`src/rtl/pc_gen_ras_if.sv`:
```
// pc_gen_ras_if: groups the fetch-PC generator's control/data signals.
//   slave  modport: seen by the PC generator (inputs in, pc/RAS status out)
//   master modport: seen by the fetch/hazard/cache side driving it
// Signals: start_i, pc_write_i, stall_i, flush_i, flush_pc_i, call_i,
//   call_tgt_i, ret_i (requests); pc_o, ras_count_o, ras_miss_o (status).
interface pc_gen_ras_if #(
    parameter int XLEN      = 32,
    parameter int RAS_DEPTH = 4
);
    logic                           start_i;
    logic                           pc_write_i;
    logic                           stall_i;
    logic                           flush_i;
    logic [XLEN-1:0]                flush_pc_i;
    logic                           call_i;
    logic [XLEN-1:0]                call_tgt_i;
    logic                           ret_i;
    logic [XLEN-1:0]                pc_o;
    logic [$clog2(RAS_DEPTH):0]     ras_count_o;
    logic                           ras_miss_o;

    modport slave (
        input  start_i, pc_write_i, stall_i, flush_i, flush_pc_i,
               call_i, call_tgt_i, ret_i,
        output pc_o, ras_count_o, ras_miss_o
    );

    modport master (
        output start_i, pc_write_i, stall_i, flush_i, flush_pc_i,
               call_i, call_tgt_i, ret_i,
        input  pc_o, ras_count_o, ras_miss_o
    );
endinterface

```
`src/rtl/pc_gen_ras.sv`:
```
// pc_gen_ras: fetch-PC register with return-address-stack prediction.
// Ports:
//   clk_i  rising-edge clock
//   rst_i  asynchronous active-high reset
//   bus    pc_gen_ras_if.slave: run/stall/flush/call/return requests in,
//          registered fetch PC, RAS occupancy and miss pulse out.
// Next PC priority: start low > stall > flush > pc_write gate >
//   ret+call > ret > call > sequential.
module pc_gen_ras #(
    parameter int XLEN      = 32,
    parameter int RESET_VEC = 0,
    parameter int INC       = 4,
    parameter int RAS_DEPTH = 4
) (
    input  logic         clk_i,
    input  logic         rst_i,
    pc_gen_ras_if.slave  bus
);
    localparam int PW = $clog2(RAS_DEPTH);
    localparam int CW = PW + 1;

    typedef logic [XLEN-1:0] addr_t;

    localparam addr_t RESET_PC   = addr_t'(RESET_VEC);
    localparam addr_t INC_A      = addr_t'(INC);
    localparam addr_t ALIGN_MASK = ~addr_t'(INC - 1);

    addr_t            pc_q, pc_d;
    addr_t            ras_q [RAS_DEPTH];
    logic [PW-1:0]    top_q, top_d;
    logic [CW-1:0]    count_q, count_d;
    logic             miss_q, miss_d;

    logic             ras_clr;
    logic             wr_en;
    logic [PW-1:0]    wr_idx;
    addr_t            pc_inc;
    addr_t            top_entry;
    logic             ras_empty;
    logic             ras_full;
    logic [PW-1:0]    top_up;
    logic [PW-1:0]    top_dn;

    assign pc_inc    = pc_q + INC_A;
    assign top_entry = ras_q[top_q];
    assign ras_empty = (count_q == '0);
    assign ras_full  = (count_q == CW'(RAS_DEPTH));
    // top_q indexes the newest entry; the pointer wraps, so a push into a
    // full stack lands on the oldest slot.
    assign top_up    = top_q + PW'(1);
    assign top_dn    = top_q - PW'(1);

    always_comb begin
        pc_d    = pc_q;
        top_d   = top_q;
        count_d = count_q;
        miss_d  = 1'b0;
        ras_clr = 1'b0;
        wr_en   = 1'b0;
        wr_idx  = top_up;

        if (!bus.start_i) begin
            pc_d    = RESET_PC;
            top_d   = '0;
            count_d = '0;
            ras_clr = 1'b1;
        end else if (bus.stall_i) begin
            // everything frozen
        end else if (bus.flush_i) begin
            pc_d = bus.flush_pc_i & ALIGN_MASK;
        end else if (bus.pc_write_i) begin
            if (bus.ret_i && bus.call_i) begin
                if (!ras_empty) begin
                    // return and call in one: swap the top entry in place
                    pc_d   = top_entry;
                    wr_en  = 1'b1;
                    wr_idx = top_q;
                end else begin
                    pc_d    = bus.call_tgt_i;
                    wr_en   = 1'b1;
                    top_d   = top_up;
                    count_d = count_q + CW'(1);
                    miss_d  = 1'b1;
                end
            end else if (bus.ret_i) begin
                if (!ras_empty) begin
                    pc_d    = top_entry;
                    top_d   = top_dn;
                    count_d = count_q - CW'(1);
                end else begin
                    pc_d   = pc_inc;
                    miss_d = 1'b1;
                end
            end else if (bus.call_i) begin
                pc_d  = bus.call_tgt_i;
                wr_en = 1'b1;
                top_d = top_up;
                if (!ras_full) begin
                    count_d = count_q + CW'(1);
                end
            end else begin
                pc_d = pc_inc;
            end
        end
    end

    always_ff @(posedge clk_i or posedge rst_i) begin
        if (rst_i) begin
            pc_q    <= RESET_PC;
            top_q   <= '0;
            count_q <= '0;
            miss_q  <= 1'b0;
            for (int i = 0; i < RAS_DEPTH; i++) begin
                ras_q[i] <= '0;
            end
        end else begin
            pc_q    <= pc_d;
            top_q   <= top_d;
            count_q <= count_d;
            miss_q  <= miss_d;
            if (ras_clr) begin
                for (int i = 0; i < RAS_DEPTH; i++) begin
                    ras_q[i] <= '0;
                end
            end else if (wr_en) begin
                ras_q[wr_idx] <= pc_inc;
            end
        end
    end

    assign bus.pc_o        = pc_q;
    assign bus.ras_count_o = count_q;
    assign bus.ras_miss_o  = miss_q;
endmodule
```
`src/flat_wrapper.sv`:
```
// flat-port wrapper written by rule: the top's interface ports become plain ports
module pc_gen_ras_flat 
#(
    parameter int XLEN      = 32,
    parameter int RESET_VEC = 0,
    parameter int INC       = 4,
    parameter int RAS_DEPTH = 4
)
  (clk_i, rst_i, bus_start_i, bus_pc_write_i, bus_stall_i, bus_flush_i, bus_flush_pc_i, bus_call_i, bus_call_tgt_i, bus_ret_i, bus_pc_o, bus_ras_count_o, bus_ras_miss_o);
  pc_gen_ras_if #(.XLEN(XLEN), .RAS_DEPTH(RAS_DEPTH)) bus_i ();
  input  logic clk_i;
  input  logic rst_i;
  input wire logic [$bits(bus_i.start_i)-1:0] bus_start_i;
  input wire logic [$bits(bus_i.pc_write_i)-1:0] bus_pc_write_i;
  input wire logic [$bits(bus_i.stall_i)-1:0] bus_stall_i;
  input wire logic [$bits(bus_i.flush_i)-1:0] bus_flush_i;
  input wire logic [$bits(bus_i.flush_pc_i)-1:0] bus_flush_pc_i;
  input wire logic [$bits(bus_i.call_i)-1:0] bus_call_i;
  input wire logic [$bits(bus_i.call_tgt_i)-1:0] bus_call_tgt_i;
  input wire logic [$bits(bus_i.ret_i)-1:0] bus_ret_i;
  output wire logic [$bits(bus_i.pc_o)-1:0] bus_pc_o;
  output wire logic [$bits(bus_i.ras_count_o)-1:0] bus_ras_count_o;
  output wire logic [$bits(bus_i.ras_miss_o)-1:0] bus_ras_miss_o;
  assign bus_i.start_i = bus_start_i;
  assign bus_i.pc_write_i = bus_pc_write_i;
  assign bus_i.stall_i = bus_stall_i;
  assign bus_i.flush_i = bus_flush_i;
  assign bus_i.flush_pc_i = bus_flush_pc_i;
  assign bus_i.call_i = bus_call_i;
  assign bus_i.call_tgt_i = bus_call_tgt_i;
  assign bus_i.ret_i = bus_ret_i;
  assign bus_pc_o = bus_i.pc_o;
  assign bus_ras_count_o = bus_i.ras_count_o;
  assign bus_ras_miss_o = bus_i.ras_miss_o;
  pc_gen_ras #(.XLEN(XLEN), .RESET_VEC(RESET_VEC), .INC(INC), .RAS_DEPTH(RAS_DEPTH)) u_core (.clk_i(clk_i), .rst_i(rst_i), .bus(bus_i));
endmodule
```
`config.mk`:
```
export PLATFORM = asap7
export DESIGN_NAME = pc_gen_ras_flat
export DESIGN_NICKNAME = d
export VERILOG_FILES = /design/src/rtl/pc_gen_ras_if.sv /design/src/rtl/pc_gen_ras.sv /design/src/flat_wrapper.sv
export SDC_FILE = /design/constraint.sdc
export NUM_CORES = 1
export LEC_CHECK = 0
export BUFFER_PORTS_ARGS = -buffer_cell BUFx2_ASAP7_75t_R
export CAP_MARGIN = 20
export CORE_UTILIZATION = 35
export CORNER = WC
export CTS_CLUSTER_SIZE = 16
export DETAILED_ROUTE_END_ITERATION = 8
export PLACE_DENSITY = 0.54
export SYNTH_ARGS = -nofsm -noshare
export SYNTH_HDL_FRONTEND = slang
export SYNTH_SLANG_ARGS = --single-unit
```
`constraint.sdc`:
```
# times in ps, capacitances in fF
create_clock -name clk_i -period 1050 [get_ports clk_i]
set_clock_uncertainty 5 [all_clocks]
set_input_delay 105 -clock clk_i [delete_from_list [all_inputs] [get_ports clk_i]]
set_output_delay 105 -clock clk_i [all_outputs]
set_load 1 [all_outputs]
```
==> results_dict.tcl, run 1 <==
set metrics [dict create \
    cts-resized-gates 0 \
    numCtsBuffers 17 \
    synth_top_area_share_pct 39.7 \
    ioPinCount 108 \
    wl_mm 4.63 \
    cts.clk_slew.worst_paths_ps 26 \
    ys.flop_type "DFFASRHQNx1" \
    max_freq_mhz 1280 \
    grt_pass1_vias 11000 \
    core-area_um2 447 \
    wl_m4_um 464 \
    final_util_pct 39.3 \
    synth_top_area_cell "DFFASRHQNx1" \
    antenna_cells 0 \
    place_inst 1551 \
    hpwl_mm 2.87 \
    drv_slew 0 \
    place_ws_ps 284 \
    wl_m3_mm 2.14 \
    whs_path_depth 3 \
    firstDrtPassIters 4 \
    min_period_over_period_pct 74.1 \
    cts_root_buffer "BUFx4" \
    ant_nets 0 \
    final_cells 1584 \
    critPathKind "register to register" \
    holdPathEnd "u_core.bus.pc_o[2]$_DFFE_PP0P_" \
    die_h_um 23.3 \
    slew_headroom_pct 21.1 \
    via_per_inst 8.18 \
    die_w_um 23.3 \
    required_ps 1143 \
    min_path_type "input pin to register" \
    insertion_delay_ps 130 \
    final_net_count 1487 \
    tns_ps 0 \
    hold_violations 0 \
    start_util_pct 35.4 \
    grt_pass1_wl_mm 6.71 \
    yosysWarnings 1 \
    cp_max_fo 78 \
    h-tree-depth 4 \
    seq_area_frac_synth_pct 39.7 \
    synth_cell_types 32 \
    finalWorstSetupSlack_ps 272 \
    synthArstFlopShare_pct 100 \
    vias 13000 \
    setup_viol 0 \
    tightest_slew_ps 253 \
    yosys_register_bits 166 \
    cts_max_path_buffers 2 \
    drt_iter0_drc 382 \
    syn_area_um2 158 \
    die-area_um2 541 \
    end_kind "register" \
    avgRoutedWirePerCell_um 2.92 \
    m2Wirelength_mm 1.94 \
    maxCapViolations 0 \
    drive_gt1_share_pct 29.8 \
    hp-start "bus_flush_pc_i[2]" \
    r2r_start "u_core.bus.ras_count_o[1]$_DFFE_PP0P_" \
    status "finished, final reports clean" \
    critPathLaunchType "register" \
    reg2regPathDepth 8 \
    postSynthCellCount 1232 \
    rsz0062_at_grt "false" \
    grt_use_total_pct 10.2 \
    core.rowCount 78 \
    avgSynthCellArea_um2 0.129 \
    vdd_drop_max_mv 0.786 \
    cp.arrival_ps 871 \
    synth.area.top_cells "DFFASRHQNx1 (40%), AO21x1 (10%), OA211x2 (9.0%), BUFx2 (5.9%), AND3x1 (5.3%)" \
    grt_overflow 0 \
    p_leak_nw 1960 \
    drc 0 \
    io_buffers 105 \
    gp_congestion 0.552 \
    cts_tree "done" \
    finalCriticalPeriod_ps 778 \
    reg2reg_to "u_core.ras_q[63]$_DFFE_PP0P_" \
    area_growth_pct 10.8 \
    grt_max_degree 79 \
    power_density_mw_per_mm2 1550 \
    rrSetupSlack_ps 272 \
    cts_num_sinks 166 \
]
==> timing repair <==
| item | 4_1_cts | 5_1_grt |
|---|---|---|
| setup buffers | 0 | 0 |
| hold endpoints to repair | 2 | 0 |
| hold buffers | 1 | 0 |
==> worst max-delay path by stage <==
| stage | from | to | depth (start not counted) |
|---|---|---|---|
| 6_report | u_core.bus.ras_count_o[1]$_DFFE_PP0P_ | u_core.ras_q[63]$_DFFE_PP0P_ | 8 |
| 5_1_grt | u_core.bus.ras_count_o[1]$_DFFE_PP0P_ | u_core.ras_q[63]$_DFFE_PP0P_ | 8 |
| 4_1_cts | u_core.bus.ras_count_o[1]$_DFFE_PP0P_ | u_core.ras_q[63]$_DFFE_PP0P_ | 8 |
| 3_5_place_dp | bus_flush_i | u_core.ras_q[63]$_DFFE_PP0P_ | 8 |
| 3_3_place_gp | bus_flush_i | u_core.ras_q[63]$_DFFE_PP0P_ | 8 |
| 2_1_floorplan | rst_i | u_core.bus.pc_o[0]$_DFFE_PP0P_ | 1 |
==> area by class of cell <==
cell class	instances	area, µm²
clock buffers	22	4.23
clock inverters	10	0.816
fillers	2387	272
inverters	125	5.55
multi-input cells	810	80.4
flip-flops and latches	166	62.9
well taps	156	4.55
tie cells	166	7.26
repair buffers	129	9.74
==> state kept, by name (all words and copies together), names as in the netlist <==
signal and cells:
u_core.top_q 2, u_core.bus.pc_o 32, u_core.bus.ras_count_o 3, u_core.ras_q 128
u_core.bus.ras_miss_o 1
==> stage by stage <==
step | area (µm²) | hold WS [ps] | power (mW)
2_1_floorplan | 166 | 102 | 0.134
3_3_place_gp | 170 | 107 | 0.145
3_5_place_dp | 170 | 105 | 0.145
4_1_cts | 175 | 19.2 | 0.273
5_1_grt | 175 | 15.1 | 0.281
6_report | 175 | 26.3 | 0.271
==> metal layers <==
layer / vias up / GRT usage, %
M1: 4476 / -
M2: 7485 / 26.4
M3: 910 / 19.3
M4: 78 / 2.34
M5: 2 / 2.15
M6: 0 / 0
M7: - / 0
==> power by group <==
part | internal [mW] | switching, mW
registers | 0.0855 | 0.00293
clock network | 0.0686 | 0.0584
logic | 0.0206 | 0.0332
==> Yosys cell counts (all sizes together) (2+ instances only) <==
| library cell | instances |
|---|---|
| AOI21 | 2 |
| OR4 | 31 |
| NOR2 | 59 |
| NAND3 | 2 |
| OR5 | 5 |
| INV | 125 |
| AO21 | 188 |
| AND2 | 64 |
| XNOR2 | 27 |
| AO32 | 20 |
| OAI21 | 9 |
| NAND2 | 70 |
| OR3 | 37 |
| OR2 | 14 |
| AO22 | 6 |
| AO221 | 13 |
| AND3 | 96 |
| BUF | 130 |
| OA211 | 122 |
| AND5 | 5 |
| OA21 | 32 |
| DFFASRHQN | 166 |
| NOR3 | 3 |
==> cells in the final DEF (no fill, tap or decap), types with 6 or more instances in the layout <==
master and n:
AO22x1 6, BUFx10 19, OR3x1 37, NOR2x1 59, OA21x2 32, OAI21x1 9
OA211x2 122, AND3x1 96, OR4x1 31, NAND2x1 70, BUFx2 119, AO21x1 188
INVx3 7, AND2x2 64, BUFx3 6, INVx1 122, TIEHIx1 166, XNOR2x2 26
AO32x1 20, DFFASRHQNx1 166, AO221x1 13, OR2x2 14
==> worst max-delay path: stages (launching register included) <==
cell and delay (ps):
DFFASRHQNx1 132, NAND3x1 51, BUFx2 88, AND2x2 54, AO21x1 45, XNOR2x2 92, BUFx5 123, AND5x1 90
AO21x1 31
==> kinds of logic after synthesis <==
group           synth area share, %
buf+inv                        9.49
simple gates                   22.1
flops                          39.7
xor+xnor                       2.85
other cells                  0.0276
compound gates                 25.8
Power figures use the tool's default switching activity.
==> run 2, diff against run 1 <==
--- a/config.mk
+++ b/config.mk
@@ -11,7 +11,7 @@
 export CORNER = WC
 export CTS_CLUSTER_SIZE = 16
 export DETAILED_ROUTE_END_ITERATION = 8
-export PLACE_DENSITY = 0.54
+export PLACE_DENSITY = 0.55
 export SYNTH_ARGS = -nofsm -noshare
 export SYNTH_HDL_FRONTEND = slang
 export SYNTH_SLANG_ARGS = --single-unit
==> constraint.sdc (replaced) <==
# times in ps, capacitances in fF
create_clock -name clk_i -period 620 [get_ports clk_i]
set_clock_uncertainty 5 [all_clocks]
set_input_delay 62 -clock clk_i [delete_from_list [all_inputs] [get_ports clk_i]]
set_output_delay 62 -clock clk_i [all_outputs]
set_load 1 [all_outputs]
==> run 2 against run 1 <==
  * Count of clock-buffer cells in the layout increased by 6
  * Setup slack got worse by 240 ps
  * Critical path depth decreased by 1
  * Sequential share of layout area decreased by 1.1 points
  * Sequential power increased by 68%
  * Wire length decreased by 1.8%
  * First-iteration DRC count decreased by 1.0%
  * Via count increased by 0.51%
  * Die area unchanged
  * Register-to-register slack got worse by 240 ps
  * Largest power group unchanged
==> results_dict.tcl, run 2 (synthesis gave the netlist of run 1 again) <==
set metrics [dict create \
    status "finished, final reports clean" \
    regMostFlops "u_core.ras_q" \
    tightest_slew_ps 229 \
    cts_max_path_buffers 2 \
    avgRoutedWirePerCell_um 2.76 \
    most-common-layout-cells "AO21x1 (188), BUFx2 (174), DFFASRHQNx1 (166), TIEHIx1 (166), OA211x2 (122)" \
    slowest_stage "DFFASRHQNx1" \
    m2Wirelength_mm 1.87 \
    critPathKind "register to register" \
    maxCapViolations 0 \
    crit_family "simple AND/OR/NAND/NOR gates" \
    place_ws_ps 49.9 \
    via_per_inst 7.90 \
    m4_usage_pct 2.46 \
    grt-busiest-layer "M2" \
    die-area_um2 541 \
    grt_use_total_pct 10.1 \
    core-area_um2 447 \
    ctsHoldBuffers 28 \
    grt_util_m2_pct 25.6 \
    place_inst 1585 \
    gp_congestion 0.555 \
    cp_max_fo 8 \
    hold_ws_ps 11.4 \
    drc 0 \
    final_cells 1647 \
    grt_pass1_wl_mm 6.69 \
    drive_gt1_share_pct 32.9 \
    insertion_delay_ps 129 \
    die_w_um 23.3 \
    grtUsagem3_pct 19.2 \
    end_kind "register" \
    grt_max_degree 92 \
    wl_mm 4.55 \
    vias 13000 \
    cts.clk_slew.worst_paths_ps 24 \
    required_ps 713 \
    path_cells "OR5x1, OR4x1, BUFx2, OR3x1, XNOR2x2, AND3x1, AO21x1" \
    finalPower_uw 478 \
    io_buffers 105 \
    area_growth_pct 14.4 \
    finalCriticalPeriod_ps 584 \
    largest_reg_flops 128 \
    vdd_drop_max_mv 1.36 \
    start_util_pct 35.4 \
    antenna_cells 0 \
    min_period_over_period_pct 94.2 \
    final_net_count 1551 \
    hpwl_mm 3.01 \
    critPathLaunchType "register" \
    cp.arrival_ps 677 \
    tns_ps 0 \
    max_freq_mhz 1710 \
    power_density_mw_per_mm2 2640 \
    cts_tree "done" \
    grt_overflow 0 \
    grt_pass1_vias 11200 \
    h-tree-depth 4 \
    p_leak_nw 2070 \
    min_path_type "input pin to register" \
    wl_m4_um 480 \
    rsz0062_at_grt "false" \
    postCtsSetupBuffers 0 \
    slew_headroom_pct 28.5 \
    cts_num_sinks 166 \
    firstDrtPassIters 4 \
    fillCellCount 2245 \
    core.rowCount 78 \
    wl_m3_mm 2.10 \
    ioPinCount 108 \
    die_h_um 23.3 \
    cts_root_buffer "BUFx4" \
    mostFrequentLayoutCell "AO21x1" \
    setup_viol 0 \
    finalWorstSetupSlack_ps 36.0 \
    max_stage_delay_ps 103 \
    drv_slew 0 \
    ant_nets 0 \
    drt_iter0_drc 378 \
    hold_violations 0 \
    numCtsBuffers 17 \
    cts-resized-gates 0 \
    cp.buffers_inverters 1 \
]
-- run 2: cell type report --
class                   count  area (µm²)  share of cell area [%]
flip-flops and latches    166        62.9                    34.7
repair buffers            193        14.9                    8.23
multi-input cells         810        80.4                    44.4
clock inverters             3       0.306                   0.169
well taps                 156        4.55                    2.51
tie cells                 166        7.26                    4.01
inverters                 125        5.60                    3.09
clock buffers              28        5.21                    2.87
-- run 2: path summary, 6_finish.rpt --
path | cells past startpoint | endpoint | slack (ps) | start
setup / recovery | 7 | u_core.ras_q[19]$_DFFE_PP0P_ | 36 | u_core.bus.pc_o[5]$_DFFE_PP0P_
hold / removal | 4 | u_core.bus.pc_o[2]$_DFFE_PP0P_ | 11 | bus_flush_pc_i[2]
setup reg to reg | 7 | u_core.ras_q[19]$_DFFE_PP0P_ | 36 | u_core.bus.pc_o[5]$_DFFE_PP0P_
hold reg to reg | 2 | u_core.ras_q[104]$_DFFE_PP0P_ | 107 | u_core.ras_q[104]$_DFFE_PP0P_
max in group asynchronous | 6 | u_core.bus.pc_o[26]$_DFFE_PP0P_ | 383 | rst_i
min in group asynchronous | 5 | u_core.bus.pc_o[8]$_DFFE_PP0P_ | 32 | rst_i
-- run 2: where the power goes --
group          switching [mW]  leakage, nW  internal [mW]
Clock                  0.0949          110          0.136
Sequential            0.00386          303          0.145
Combinational          0.0582         1660         0.0385
-- run 2: through the flow --
| stage | area (µm²) | utilization (%) |
|---|---|---|
| after floorplan | 166 | - |
| after global placement | 173 | 38.8 |
| after detailed placement | 173 | 38.8 |
| after CTS | 181 | 40.5 |
| after global routing | 181 | 40.5 |
| final | 181 | 40.5 |
-- run 2: per-layer routing --
layer,vias up,share of wire [%]
M4,77,11
M1,4602,-
M3,904,46
M6,0,0
M2,7434,41
M5,0,2.0
M7,-,0
-- run 2: tightest hold or removal path, cell delays in order --
cell,delay [ps]
BUFx2,23
BUFx2,26
AO21x1,28
AO22x1,29
==> run 3, diff against run 2 <==
--- a/config.mk
+++ b/config.mk
@@ -5,13 +5,14 @@
 export SDC_FILE = /design/constraint.sdc
 export NUM_CORES = 1
 export LEC_CHECK = 0
+export ABC_AREA = 1
 export BUFFER_PORTS_ARGS = -buffer_cell BUFx2_ASAP7_75t_R
 export CAP_MARGIN = 20
 export CORE_UTILIZATION = 35
 export CORNER = WC
 export CTS_CLUSTER_SIZE = 16
 export DETAILED_ROUTE_END_ITERATION = 8
-export PLACE_DENSITY = 0.55
+export PLACE_DENSITY = 0.56
 export SYNTH_ARGS = -nofsm -noshare
 export SYNTH_HDL_FRONTEND = slang
 export SYNTH_SLANG_ARGS = --single-unit
==> run 3 against run 2 <==
  * Total power decreased by 0.61%
  * Via count decreased by 8.5%
  * Register-to-register slack got worse by 7 ps
  * Final area increased by 2.0%
  * Synthesized cell count decreased by 9.0%
  * Sequential power about the same
  * Wire length decreased by 6.6%
  * Combinational power increased by 9%
  * Critical path type unchanged
  * Global-route usage decreased by 0.38 points
==> results_dict.tcl, run 3 <==
set metrics [dict create \
    most-common-layout-cells "BUFx2 (200), OAI21x1 (183), NAND2x1 (175)" \
    cts.clk_slew.worst_paths_ps 27 \
    crit_family "simple AND/OR/NAND/NOR gates" \
    syn_area_um2 155 \
    synthArstFlopShare_pct 100 \
    hp-start "bus_call_tgt_i[3]" \
    finalCriticalPeriod_ps 591 \
    start_util_pct 35.6 \
    ioPinCount 108 \
    synth_top_area_share_pct 40.5 \
    synth.area.top_cells "DFFASRHQNx1 (41%), OAI21x1 (14%), NAND2x1 (9.9%), AO21x1 (7.8%), NOR2x1 (3.7%)" \
    status "finished, final reports clean" \
    critPathLaunchType "register" \
    cts_root_buffer "BUFx4" \
    vias 11900 \
    synth_top_area_cell "DFFASRHQNx1" \
    synth_cell_types 31 \
    ant_nets 0 \
    slowest_stage "DFFASRHQNx1" \
    yosys_register_bits 166 \
    grt_overflow 0 \
    tightest_slew_ps 239 \
    drive_gt1_share_pct 25.6 \
    firstDrtPassIters 4 \
    core.rowCount 77 \
    yosysMostFrequentCell "OAI21x1" \
    hold_violations 0 \
    drv_slew 0 \
    grt_max_degree 88 \
    cts_tree "done" \
    cp.buffers_inverters 2 \
    slew_headroom_pct 25.2 \
    grt_pass1_vias 10700 \
    grt_use_total_pct 9.70 \
    wl_mm 4.25 \
    grtUsagem3_pct 20.5 \
    rsz0062_at_grt "false" \
    final_net_count 1532 \
    avgSynthCellArea_um2 0.139 \
    cp.arrival_ps 681 \
    yosysWarnings 1 \
    grt_pass1_wl_mm 6.33 \
    drt_iter0_drc 218 \
    die-area_um2 532 \
    largest_reg_flops 128 \
    m4_usage_pct 1.93 \
    grt_util_m2_pct 22.9 \
    path_cells "NOR2x1, NAND2x1, NOR2x1, NAND2x1, INVx1, NAND2x1, XOR2x2, AOI211x1, OAI21x1, BUFx2" \
    finalPower_uw 475 \
    cts_max_path_buffers 2 \
    via_per_inst 7.32 \
    max_stage_delay_ps 98 \
    min_path_type "input pin to register" \
    drc 0 \
    vdd_drop_max_mv 1.41 \
    power_density_mw_per_mm2 2570 \
    gp_congestion 0.567 \
    ys.flop_type "DFFASRHQNx1" \
    tns_ps 0 \
    h-tree-depth 4 \
    fillCellCount 2251 \
    yosys-top-cells-count "OAI21x1 (183), NAND2x1 (175), DFFASRHQNx1 (166), AO21x1 (138), INVx1 (92)" \
    cp_common_cell "NAND2x1" \
    cts_num_sinks 166 \
    setup_viol 0 \
    postSynthCellCount 1121 \
    critPathKind "register to register" \
    r2r_start "u_core.bus.pc_o[2]$_DFFE_PP0P_" \
    io_buffers 105 \
    worstSetupStartpoint "u_core.bus.pc_o[2]$_DFFE_PP0P_" \
    cp_max_fo 5 \
    end_kind "register" \
    maxCapViolations 0 \
    min_period_over_period_pct 95.3 \
    avgRoutedWirePerCell_um 2.61 \
    seq_area_frac_synth_pct 40.5 \
    die_h_um 23.1 \
    die_w_um 23.1 \
    regMostFlops "u_core.ras_q" \
    max_freq_mhz 1690 \
    insertion_delay_ps 131 \
    mostFrequentLayoutCell "BUFx2" \
    grt-busiest-layer "M2" \
    p_leak_nw 1960 \
    hpwl_mm 3.07 \
    core-area_um2 437 \
    antenna_cells 0 \
    numCtsBuffers 17 \
    required_ps 710 \
    area_growth_pct 19.0 \
]
-- run 3: path summary, 6_finish.rpt --
path	to	slack (ps)	depth (start not counted)
max	u_core.bus.pc_o[19]$_DFFE_PP0P_	29	10
min	u_core.bus.pc_o[3]$_DFFE_PP0P_	8	5
max reg2reg	u_core.bus.pc_o[19]$_DFFE_PP0P_	29	10
min reg2reg	u_core.ras_q[97]$_DFFE_PP0P_	76	1
max in group asynchronous	u_core.ras_q[112]$_DFFE_PP0P_	386	5
min in group asynchronous	u_core.ras_q[104]$_DFFE_PP0P_	28	4
-- run 3: power breakdown --
part,leakage (nW),switching (mW),internal [mW]
clock,100,0.108,0.109
sequential,304,0.00642,0.145
combinational,1560,0.0665,0.0394
-- run 3: routing by layer --
layer  wire (µm)  vias to the layer above
M1             -                     4250
M2          1670                     6954
M3          2180                      628
M4           324                       75
M5            77                        0
M6             0                        0
M7             0                        -
-- run 3: kinds of logic (layout without fill, tap and decap cells) --
logic type      after synthesis  after routing  synth area share (%)
compound gates              441            441                  31.3
simple gates                317            317                  18.8
buf+inv                     169            356                  6.65
flops                       166            166                  40.5
xor+xnor                     27             27                  2.79
other cells                   1            166                0.0282
-- run 3: metrics by stage --
stage | cell area, µm² | cells | worst slack (ps) | hold WS [ps] | util, %
floorplan | 163 | 1286 | 59.6 | 58.7 | -
global placement | 173 | 1517 | 32.5 | 75.1 | 39.7
detailed placement | 173 | 1517 | 29.5 | 76.1 | 39.7
CTS | 184 | 1616 | 21.5 | 0.255 | 42.1
global route | 185 | 1627 | 10.1 | 0.576 | 42.3
finish | 185 | 1627 | 29.1 | 7.63 | 42.3
-- run 3: repair_timing --
| action | in CTS | in global routing |
|---|---|---|
| setup endpoints to repair | 0 | 5 |
| resized for setup | 0 | 1 |
| endpoints found under the hold margin | 118 | 10 |
| hold buffers | 67 | 9 |
| setup buffers | 0 | 2 |
-- run 3: cell type report --
class                   count  area [µm²]  area share [%]
well taps                 154        4.49            2.43
multi-input cells         785        82.0            44.4
repair buffers            226        17.8            9.63
inverters                  98        4.56            2.47
tie cells                 166        7.26            3.93
clock buffers              19        3.72            2.01
clock inverters            13        2.03            1.10
flip-flops and latches    166        62.9            34.1
-- run 3: worst reg2reg max path: cells and delay by family (launching register included) --
family                 cells  stage delay [ps]
AND/OR/NAND/NOR            5              275
flip-flops                 1               98
buffers and inverters      2               57
XOR/XNOR                   1               64
AO/OA/AOI/OAI              2               59
